--- src/rtl/button_conditioner.sv ---
// Purpose: sync + debounce one active-low button; level, press/release/long strobes (BUTTON_CONDITIONER_AUTO_REPEAT_EN adds repeat presses).
// Latency: press/release strobes 2 + DEBOUNCE_COUNT+1 + 1 clk after the raw edge; long strobe LONG_COUNT clk after press.
// Backpressure: none; strobes are single-cycle and must be consumed when asserted.
module button_conditioner #(
    parameter int COUNT_WIDTH    = 24,
    parameter int DEBOUNCE_COUNT = 120000 - 1,
    parameter int LONG_COUNT     = 12000000 - 1,
    parameter int REPEAT_COUNT   = 2400000 - 1
) (
    input  logic clk,
    input  logic rst_btn,
    input  logic btn_n,
    output logic level,
    output logic press_pulse,
    output logic release_pulse,
    output logic long_pulse
);

    typedef enum logic [1:0] {
        RELEASED     = 2'd0,
        PRESS_WAIT   = 2'd1,
        PRESSED      = 2'd2,
        RELEASE_WAIT = 2'd3
    } state_t;

    localparam logic [COUNT_WIDTH-1:0] DEB_MAX  = COUNT_WIDTH'(DEBOUNCE_COUNT);
    localparam logic [COUNT_WIDTH-1:0] LONG_MAX = COUNT_WIDTH'(LONG_COUNT);
    localparam logic [COUNT_WIDTH-1:0] LONG_M1  = COUNT_WIDTH'(LONG_COUNT - 1);

    state_t                 state, state_nxt;
    logic                   sync1, sync2;
    logic                   s;
    logic [COUNT_WIDTH-1:0] cnt, cnt_nxt;
    logic [COUNT_WIDTH-1:0] hold, hold_nxt;
    logic                   level_nxt, press_nxt, release_nxt, long_nxt;

    // Sync flops reset to "released" so a button held through reset is debounced normally.
    always_ff @(posedge clk or negedge rst_btn) begin
        if (!rst_btn) begin
            sync1 <= 1'b1;
            sync2 <= 1'b1;
        end else begin
            sync1 <= btn_n;
            sync2 <= sync1;
        end
    end

    assign s = ~sync2;

`ifdef BUTTON_CONDITIONER_AUTO_REPEAT_EN
    localparam logic [COUNT_WIDTH-1:0] RPT_MAX = COUNT_WIDTH'(REPEAT_COUNT);
    logic [COUNT_WIDTH-1:0] rpt, rpt_nxt;

    always_ff @(posedge clk or negedge rst_btn) begin
        if (!rst_btn) rpt <= '0;
        else          rpt <= rpt_nxt;
    end
`endif

    always_ff @(posedge clk or negedge rst_btn) begin
        if (!rst_btn) begin
            state         <= RELEASED;
            cnt           <= '0;
            hold          <= '0;
            level         <= 1'b0;
            press_pulse   <= 1'b0;
            release_pulse <= 1'b0;
            long_pulse    <= 1'b0;
        end else begin
            state         <= state_nxt;
            cnt           <= cnt_nxt;
            hold          <= hold_nxt;
            level         <= level_nxt;
            press_pulse   <= press_nxt;
            release_pulse <= release_nxt;
            long_pulse    <= long_nxt;
        end
    end

    always_comb begin
        state_nxt   = state;
        cnt_nxt     = cnt;
        hold_nxt    = hold;
        level_nxt   = level;
        press_nxt   = 1'b0;
        release_nxt = 1'b0;
        long_nxt    = 1'b0;
`ifdef BUTTON_CONDITIONER_AUTO_REPEAT_EN
        rpt_nxt     = rpt;
`endif
        case (state)
            RELEASED: begin
`ifdef BUTTON_CONDITIONER_AUTO_REPEAT_EN
                rpt_nxt = '0;
`endif
                if (s) begin
                    state_nxt = PRESS_WAIT;
                    cnt_nxt   = '0;
                end
            end
            PRESS_WAIT: begin
`ifdef BUTTON_CONDITIONER_AUTO_REPEAT_EN
                rpt_nxt = '0;
`endif
                if (!s) begin
                    state_nxt = RELEASED;
                end else if (cnt == DEB_MAX) begin
                    state_nxt = PRESSED;
                    press_nxt = 1'b1;
                    level_nxt = 1'b1;
                    hold_nxt  = '0;
                end else begin
                    cnt_nxt = cnt + 1'b1;
                end
            end
            PRESSED: begin
                if (s) begin
                    // hold saturates at LONG_MAX, so the LONG_M1 match fires once per press
                    if (hold != LONG_MAX) hold_nxt = hold + 1'b1;
                    if (hold == LONG_M1)  long_nxt = 1'b1;
`ifdef BUTTON_CONDITIONER_AUTO_REPEAT_EN
                    if (hold == LONG_MAX) begin
                        if (rpt == RPT_MAX) begin
                            press_nxt = 1'b1;
                            rpt_nxt   = '0;
                        end else begin
                            rpt_nxt = rpt + 1'b1;
                        end
                    end
`endif
                end else begin
                    state_nxt = RELEASE_WAIT;
                    cnt_nxt   = '0;
                end
            end
            RELEASE_WAIT: begin
                if (s) begin
                    state_nxt = PRESSED;
                end else if (cnt == DEB_MAX) begin
                    state_nxt   = RELEASED;
                    release_nxt = 1'b1;
                    level_nxt   = 1'b0;
                end else begin
                    cnt_nxt = cnt + 1'b1;
                end
            end
            default: begin
                state_nxt = RELEASED;
                cnt_nxt   = '0;
                hold_nxt  = '0;
                level_nxt = 1'b0;
            end
        endcase
    end

endmodule

--- config.mk ---
export PLATFORM = ihp-sg13g2
export DESIGN_NAME = button_conditioner
export DESIGN_NICKNAME = d
export VERILOG_FILES = /design/src/rtl/button_conditioner.sv
export SDC_FILE = /design/constraint.sdc
export NUM_CORES = 1
export LEC_CHECK = 0
export CAP_MARGIN = 10
export CORE_ASPECT_RATIO = 0.9
export CORE_UTILIZATION = 55
export DETAILED_ROUTE_END_ITERATION = 8
export DONT_BUFFER_PORTS = 1
export HOLD_SLACK_MARGIN = 0.08
export PLACE_DENSITY = 0.8
export SETUP_SLACK_MARGIN = 0.02
export SLEW_MARGIN = 20
export SYNTH_ARGS = -nofsm -noshare
export SYNTH_HDL_FRONTEND = slang
export SYNTH_SLANG_ARGS = --single-unit
--- constraint.sdc ---
create_clock -name clk -period 1.4 [get_ports clk]
set_input_delay 0.28 -clock clk [delete_from_list [all_inputs] [get_ports clk]]
set_output_delay 0.28 -clock clk [all_outputs]
set_load 0.01 [all_outputs]
; Word level (Yosys, flattened, before mapping)
; Index checks and enable logic that the tools add are counted.
[totals]
reg_bits = 56
output_inout_bits = 4
[op_classes]
n_addsub = 2
n_eq_ne = 16
mux = 31
n_reduce_logical = 7
[op_table]
columns = operator, count
row1 = $mux W24, 9
row2 = $pmux W24 S4, 1
row3 = $add A24 B1 Y24 const B, 2
row4 = $pmux W24 S2, 1
row5 = $eq A24 B17 Y1 const B, 1
row6 = $eq A24 B24 Y1 const B, 1
row7 = $ne A24 B24 Y1 const B, 1
row8 = $ne A2 B2 Y1 const B, 8
row9 = $mux W1, 12
row10 = $mux W2, 6
row11 = $reduce_and A5 Y1, 2
row12 = $pmux W2 S4, 1
row13 = $reduce_and A4 Y1, 2
row14 = $ne A3 B3 Y1 const B, 2
row15 = $eq A2 B2 Y1 const B, 2
row16 = $reduce_bool A2 Y1, 2
row17 = $eq A2 B1 Y1 const B, 1
row18 = $logic_not A2 Y1, 1
row19 = $pmux W1 S2, 1

; Depth between registers and ports, before layout
; Gate-level depths: netlist of run 1.
[logic_depth]
depth_word = 4
depth_mapped = 8

; Worst setup path after synthesis of run 1
; No wires, ideal clock.
[synth_timing]
path_type = register to register
start = register cnt[1]
end = register cnt[23]
arrival_ns = 1.069
path_slack_ns = 0.197
stages_incl_launch_ff = 7
n_path_buf = 1
period_less_slack_ns = 1.203
path_cell_list = dfrbpq_1 and3_1 buf_2 nand4_1 nor4_2 and3_1 nor4_1
[synth_via]
elab_chain_len = 4
elab_cells_between_ends = 6
classes_between = 1 x add/sub / 1 x eq/ne / 4 x mux
[synth_rtl]
columns = element, line
row1 = start: declaration, 33  ; logic [COUNT_WIDTH-1:0] cnt, cnt_nxt;
row2 = start signal: assignment, 71  ; cnt <= cnt_nxt;
row3 = $add A24 B1 Y24 / $eq A24 B17 Y1 (equally long branches), n/a
row4 = $mux W24 (*), "107, 139"
row5 = "$mux W24, on equally long branches", "137, 105"
row6 = $pmux W24 S4 (*), 91  ; case (state)
; Mark *: on every way between the ends. The rest lies on a longest branch, timed or not. The select of a mux whose other input is x is not followed.
; A chain may end at the register's enable or synchronous reset.

; Worst setup path in the final report of run 1
[layout_timing]
start = register state[0]
end = register cnt[1]
[layout_via]
elab_chain_len = 3
elab_cells_between_ends = 10
classes_between = 7 x eq/ne / 1 x mux / 2 x reduce/logical
[layout_rtl]
columns = element, line
row1 = start: declaration, 30  ; state_t state, state_nxt;
row2 = start signal: assignment, 70  ; state <= state_nxt;
row3 = "$eq A2 B2 Y1, or another cell as far along", 91
row4 = $ne A2 B2 Y1 (no line), n/a
row5 = $reduce_and A4 Y1 (no line), n/a
; Several ways; a longest one is shown, not always the timed one.

==> results of run 1 <==
## power breakdown
group	internal, mW	total [mW]	switching [mW]
Clock	0.237	0.565	0.328
Sequential	2.20	2.22	0.0260
Combinational	0.0270	0.0734	0.0464
## worst reg2reg max path, stage by stage (launching register included)
cell	delay [ns]
dfrbpq_1	0.23
nor2b_1	0.16
nand4_1	0.21
nor3_2	0.13
buf_2	0.16
buf_1	0.15
o21ai_1	0.08
o21ai_1	0.05
## kinds of logic (layout without fill, tap and decap cells)
| group | count (synthesis) | count (layout) | synth area share (%) |
|---|---|---|---|
| AOI/OAI and AO/OA | 57 | 57 | 9.38 |
| DFF | 56 | 56 | 47.6 |
| muxes | 7 | 7 | 2.20 |
| buffers and inverters | 32 | 77 | 4.25 |
| xor gates and xnor gates | 18 | 18 | 4.53 |
| and+or+nand+nor | 189 | 189 | 32.1 |
## layer usage
metal / share of wire [%] / track usage (%)
Metal4: 4.8 / 0.431
Metal5: 0 / 0
Metal2: 50 / 16.1
Metal3: 45 / 11.4
## worst min-delay path by stage
stage | to | from | cells after the start | slack (ns)
2_1_floorplan | sync2 | sync1 | 0 | 0.18
3_3_place_gp | sync2 | sync1 | 0 | 0.19
3_5_place_dp | sync2 | sync1 | 0 | 0.19
4_1_cts | sync1 | btn_n | 1 | 0.08
5_1_grt | hold[13] | rst_btn | 0 | 0.15
6_report | hold[14] | rst_btn | 0 | 0.15
## final cells by class
type,instances,share of cell area (%)
multi-input combinational,271,45.5
sequential,56,44.2
timing repair buffer,52,6.83
clock buffer,9,2.10
inverter,16,1.43
## layout by cell type (no fill, tap or decap), drive strengths merged, types with 12 or more instances in the layout
master	instances
inv	16
buf	60
nor3	17
nor4	16
a21oi	14
nand3	44
dfrbpq	56
nand4	21
nand2	12
nor2	35
o21ai	36
## per-stage QoR
stage | worst slack (ns) | hold WS, ns
finish | 0.0995 | 0.148
global route | -0.0128 | 0.154
floorplan | 0.197 | 0.184
detailed placement | 0.0125 | 0.187
global placement | 0.0673 | 0.186
CTS | 0.0290 | 0.0808
## repair_timing
action	in CTS	in global routing
setup buffers	2	8
hold buffers	0	1
gates resized for setup	0	11
hold endpoints to repair	0	1
cloned	0	0
pin swaps	2	8
setup endpoints to repair	8	21
==> flow_summary.toml, run 1 <==
[route]
ant_nets = 0
metal3_length_um = 4260
via_per_inst = 6.94
wl_um = 9500
vias = 2805
drc = 0
wl_metal4_um = 456
wl_metal2_um = 4780
wire_per_inst_um = 23.5
firstDrtPassIters = 4
drtIter0Drc = 202

[global_routing]
grt_pass1_wl_um = 15400
grt_max_degree = 57
grt_use_total_pct = 6.87
overflow = 0
antenna_found_initial = 0
grt_pass1_vias = 2687

[placed_design]
post_dp_cell_area_um2 = 5930
placed_cells = 384
numPortBuffers = 0
place.gp.congestion = 0.459
dpl.hpwl_um = 6760

[worst_setup_path]
path_common_cell = "o21ai_1"
worst_ep_arrival_time_ns = 1.40
r2r-end = "cnt[1]"
end_kind = "flip-flop"
cp-start-kind = "flip-flop"
path_cells = "nor2b_1, nand4_1, nor3_2, buf_2, buf_1, o21ai_1, o21ai_1"
worstPathMaxFanout = 8
r2r_start = "state[0]"
worst_ep_required_time_ns = 1.50
path_buf_inv = 2
r2r_setup_slack_ns = 0.1
crit_start = "state[0]"
cp_num_cells = 7
worstSetupEndpoint = "cnt[1]"
critPathTopFamily = "simple AND/OR/NAND/NOR gates"
slowest_delay_ns = 0.23
cp_slowest_cell = "dfrbpq_1"
worst_r2r_path_depth = 7
critical_path_class = "reg2reg"

[pwr]
p_leak_nw = 272
total_power_mw = 2.86
power.density_nw_per_um2 = 461
irDropWorstVdd_v = 0.00618

[clock_network]
cts_made_buffers = 9
root_buffer = "buf_4"
cts_sinks = 56
cts_tree = "built"
cts_max_level = 3
clockBufferDepth = 2
insertion_delay_ns = 0.24
clkTransAtPathRegs_ns = 0.05

[floorplanning]
io_pins = 7
rows = 25
die_area_um2 = 18900
die_h_um = 132
coreArea_um2 = 10200
nWellTaps = 0
fp.dieW_um = 143
start_util_pct = 56.7

[logic_synthesis]
ys_types = 29
ys_seq_area_share_pct = 47.6
ys_warn_count = 1
synth_area_leaders = "dfrbpq_1 (48%), nand3_1 (6.9%), o21ai_1 (5.7%)"
synth_area_per_cell_um2 = 16.1
synthFlopType = "dfrbpq_1"
yosysTopAreaCell = "dfrbpq_1"
synth_common_cells = "dfrbpq_1 (56), nand3_1 (44), o21ai_1 (36)"
postSynthCellCount = 359
synth.most_common_cell = "dfrbpq_1"
syn_area_um2 = 5770
ys_ff_latch = 56
yosys.area.top_type_share_pct = 47.6
synth_nets = 362

[timing]
skew_ns = 0.00793
setup_viol = 0
relSlewSlack_pct = 88.4
finalCritPeriodShare_pct = 92.9
fmax_mhz = 769
worstMarginPinSlew_ns = 0.292
tns_ns = 0
hold_violations = 0
drv_fanout = 0
period_needed_ns = 1.30
slew_violations = 0

[layout]
final_cell_area_um2 = 6220
area_delta_synth_final_pct = 7.80
nets = 409
multi_input_area_um2 = 2830
final_layout_size_suffix_gt1_share_pct = 7.43
finish.utilization_pct = 61.2
nFillCells = 535
n_antenna_cell = 0
final_cell_count_no_fill = 404
seqCellArea_um2 = 2750
reg_top3 = "cnt (24), hold (24), state (2)"

[status]
status = "finished, final reports clean"

[hold_path]
hold_class = "in2async"

[run]
max_cap_viol_count = 0
(Power assumes the default switching activity.)
==> run 2: changes to the inputs <==
--- a/config.mk
+++ b/config.mk
@@ -7,6 +7,7 @@
 export LEC_CHECK = 0
 export CAP_MARGIN = 10
 export CORE_ASPECT_RATIO = 0.9
+export CORE_MARGIN = 20
 export CORE_UTILIZATION = 55
 export DETAILED_ROUTE_END_ITERATION = 8
 export DONT_BUFFER_PORTS = 1
==> flow_summary.toml, run 2 (same netlist as run 1, synthesis figures left out) <==
[timing]
rsz0062_at_grt = "no"
setup_viol = 0
period_needed_ns = 1.29
finalCritPeriodShare_pct = 92.0
hold_violations = 0
relSlewSlack_pct = 90.1
tns_ns = 0
fmax_mhz = 776
worstMarginPinSlew_ns = 0.248
skew_ns = 0.00841
slew_violations = 0
drv_fanout = 0

[global_routing]
overflow = 0
antenna_found_initial = 0
grt_pass1_wl_um = 16000
grt_use_total_pct = 6.66
grt_max_degree = 57
grt_pass1_vias = 2726

[clock_network]
clockBufferDepth = 2
cts_max_level = 3
root_buffer = "buf_4"
clkTransAtPathRegs_ns = 0.05
insertion_delay_ns = 0.24
cts_made_buffers = 9
cts_tree = "built"
cts_sinks = 56

[worst_setup_path]
r2r_start = "cnt[16]"
path_cells = "and4_1, nand4_1, nor3_2, buf_1, nor3_1, buf_1, nor2_1"
crit_start = "cnt[16]"
cp-start-kind = "flip-flop"
path_common_cell = "buf_1"
cp_slowest_cell = "dfrbpq_1"
end_kind = "flip-flop"
worstPathMaxFanout = 5
critical_path_class = "reg2reg"
worst_ep_arrival_time_ns = 1.40
slowest_delay_ns = 0.24
worst_ep_required_time_ns = 1.51

[route]
wire_per_inst_um = 24.4
firstDrtPassIters = 4
ant_nets = 0
wl_um = 9600
drtIter0Drc = 226
vias = 2717
via_per_inst = 6.91
drc = 0

[floorplanning]
start_util_pct = 59.1
die_area_um2 = 20300
fp.dieW_um = 148
io_pins = 7
rows = 24
nWellTaps = 0
die_h_um = 137
coreArea_um2 = 9750

[pwr]
total_power_mw = 2.87
pwr-share-clk_pct = 19.8
p_seq_share_pct = 77.6
power_frac_comb_pct = 2.6
p_leak_nw = 251
swShare_pct = 14.1
irDropWorstVdd_v = 0.00287
p_int_mw = 2.46
power.density_nw_per_um2 = 467
switchingPower_mw = 0.406

[layout]
nFillCells = 498
area_delta_synth_final_pct = 6.48
final_cell_mix = "dfrbpq_1 (54), nand3_1 (44), o21ai_1 (36)"
final_layout_size_suffix_gt1_share_pct = 8.14
nets = 398
n_antenna_cell = 0
final_common_cell = "dfrbpq_1"
reg_top3 = "cnt (24), hold (24), state (2)"

[placed_design]
numPortBuffers = 0
place.gp.congestion = 0.466
dpl.hpwl_um = 6780

[run]
max_cap_viol_count = 0

[hold_path]
hold_class = "in2async"

[status]
status = "finished, final reports clean"
[run 2: power groups by stage]
| stage | registers, mW | logic, mW | clock network, mW |
|---|---|---|---|
| final | 2.23 | 0.0746 | 0.568 |
| after floorplan | 2.25 | 0.0533 | 0 |
| after global routing | 2.23 | 0.0856 | 0.639 |
| after global placement | 2.26 | 0.0645 | 0 |
| after detailed placement | 2.26 | 0.0683 | 0 |
| after CTS | 2.22 | 0.0696 | 0.590 |
[run 2: area by class of cell]
class	count	area (um^2)	share of cell area (%)
clock buffers	9	131	2.13
inverters	16	88.9	1.45
multi-input cells	271	2800	45.6
flip-flops and latches	56	2750	44.7
repair buffers	41	372	6.06
[run 2: final timing paths]
path | to | slack (ns) | cells after the start
worst max-delay path | cnt[19] | 0.11 | 7
worst min-delay path | hold[18] | 0.14 | 0
worst max register to register | cnt[19] | 0.11 | 7
worst min register to register | sync2 | 0.20 | 0
max in group asynchronous | cnt[7] | 1.22 | 0
min in group clk | sync2 | 0.20 | 0
[run 2: routing by layer]
| metal | up-vias | track usage (%) | wire [um] |
|---|---|---|---|
| Metal4 | 2 | 0 | 324 |
| Metal3 | 74 | 10.7 | 4260 |
| Metal1 | 1408 | - | - |
| Metal2 | 1233 | 16.6 | 4980 |
| Metal5 | - | 0 | 36 |
[run 2: timing repair]
item,CTS,global route
hold buffers,1,0
resized for setup,0,11
pin swaps,1,4
hold endpoints to repair,1,0
setup buffers,2,2
endpoints found under the setup margin,1,30
[run 2: critical path, delay by kind of cell, from the launching register on]
kind,cells,cell delay [ns]
buf+inv,2,0.25
flops,1,0.24
simple gates,5,0.66
[run 2: stage by stage]
step | util [%] | instances | hold slack [ns] | setup slack (ns) | area [um^2]
detailed placement | 60.7 | 379 | 0.187 | 0.0484 | 5920
floorplan | - | 359 | 0.184 | 0.197 | 5770
CTS | 62.3 | 391 | 0.140 | 0.0590 | 6080
global route | 62.9 | 393 | 0.125 | 0.000578 | 6140
global placement | 60.7 | 379 | 0.184 | 0.0667 | 5920
finish | 62.9 | 393 | 0.142 | 0.112 | 6140
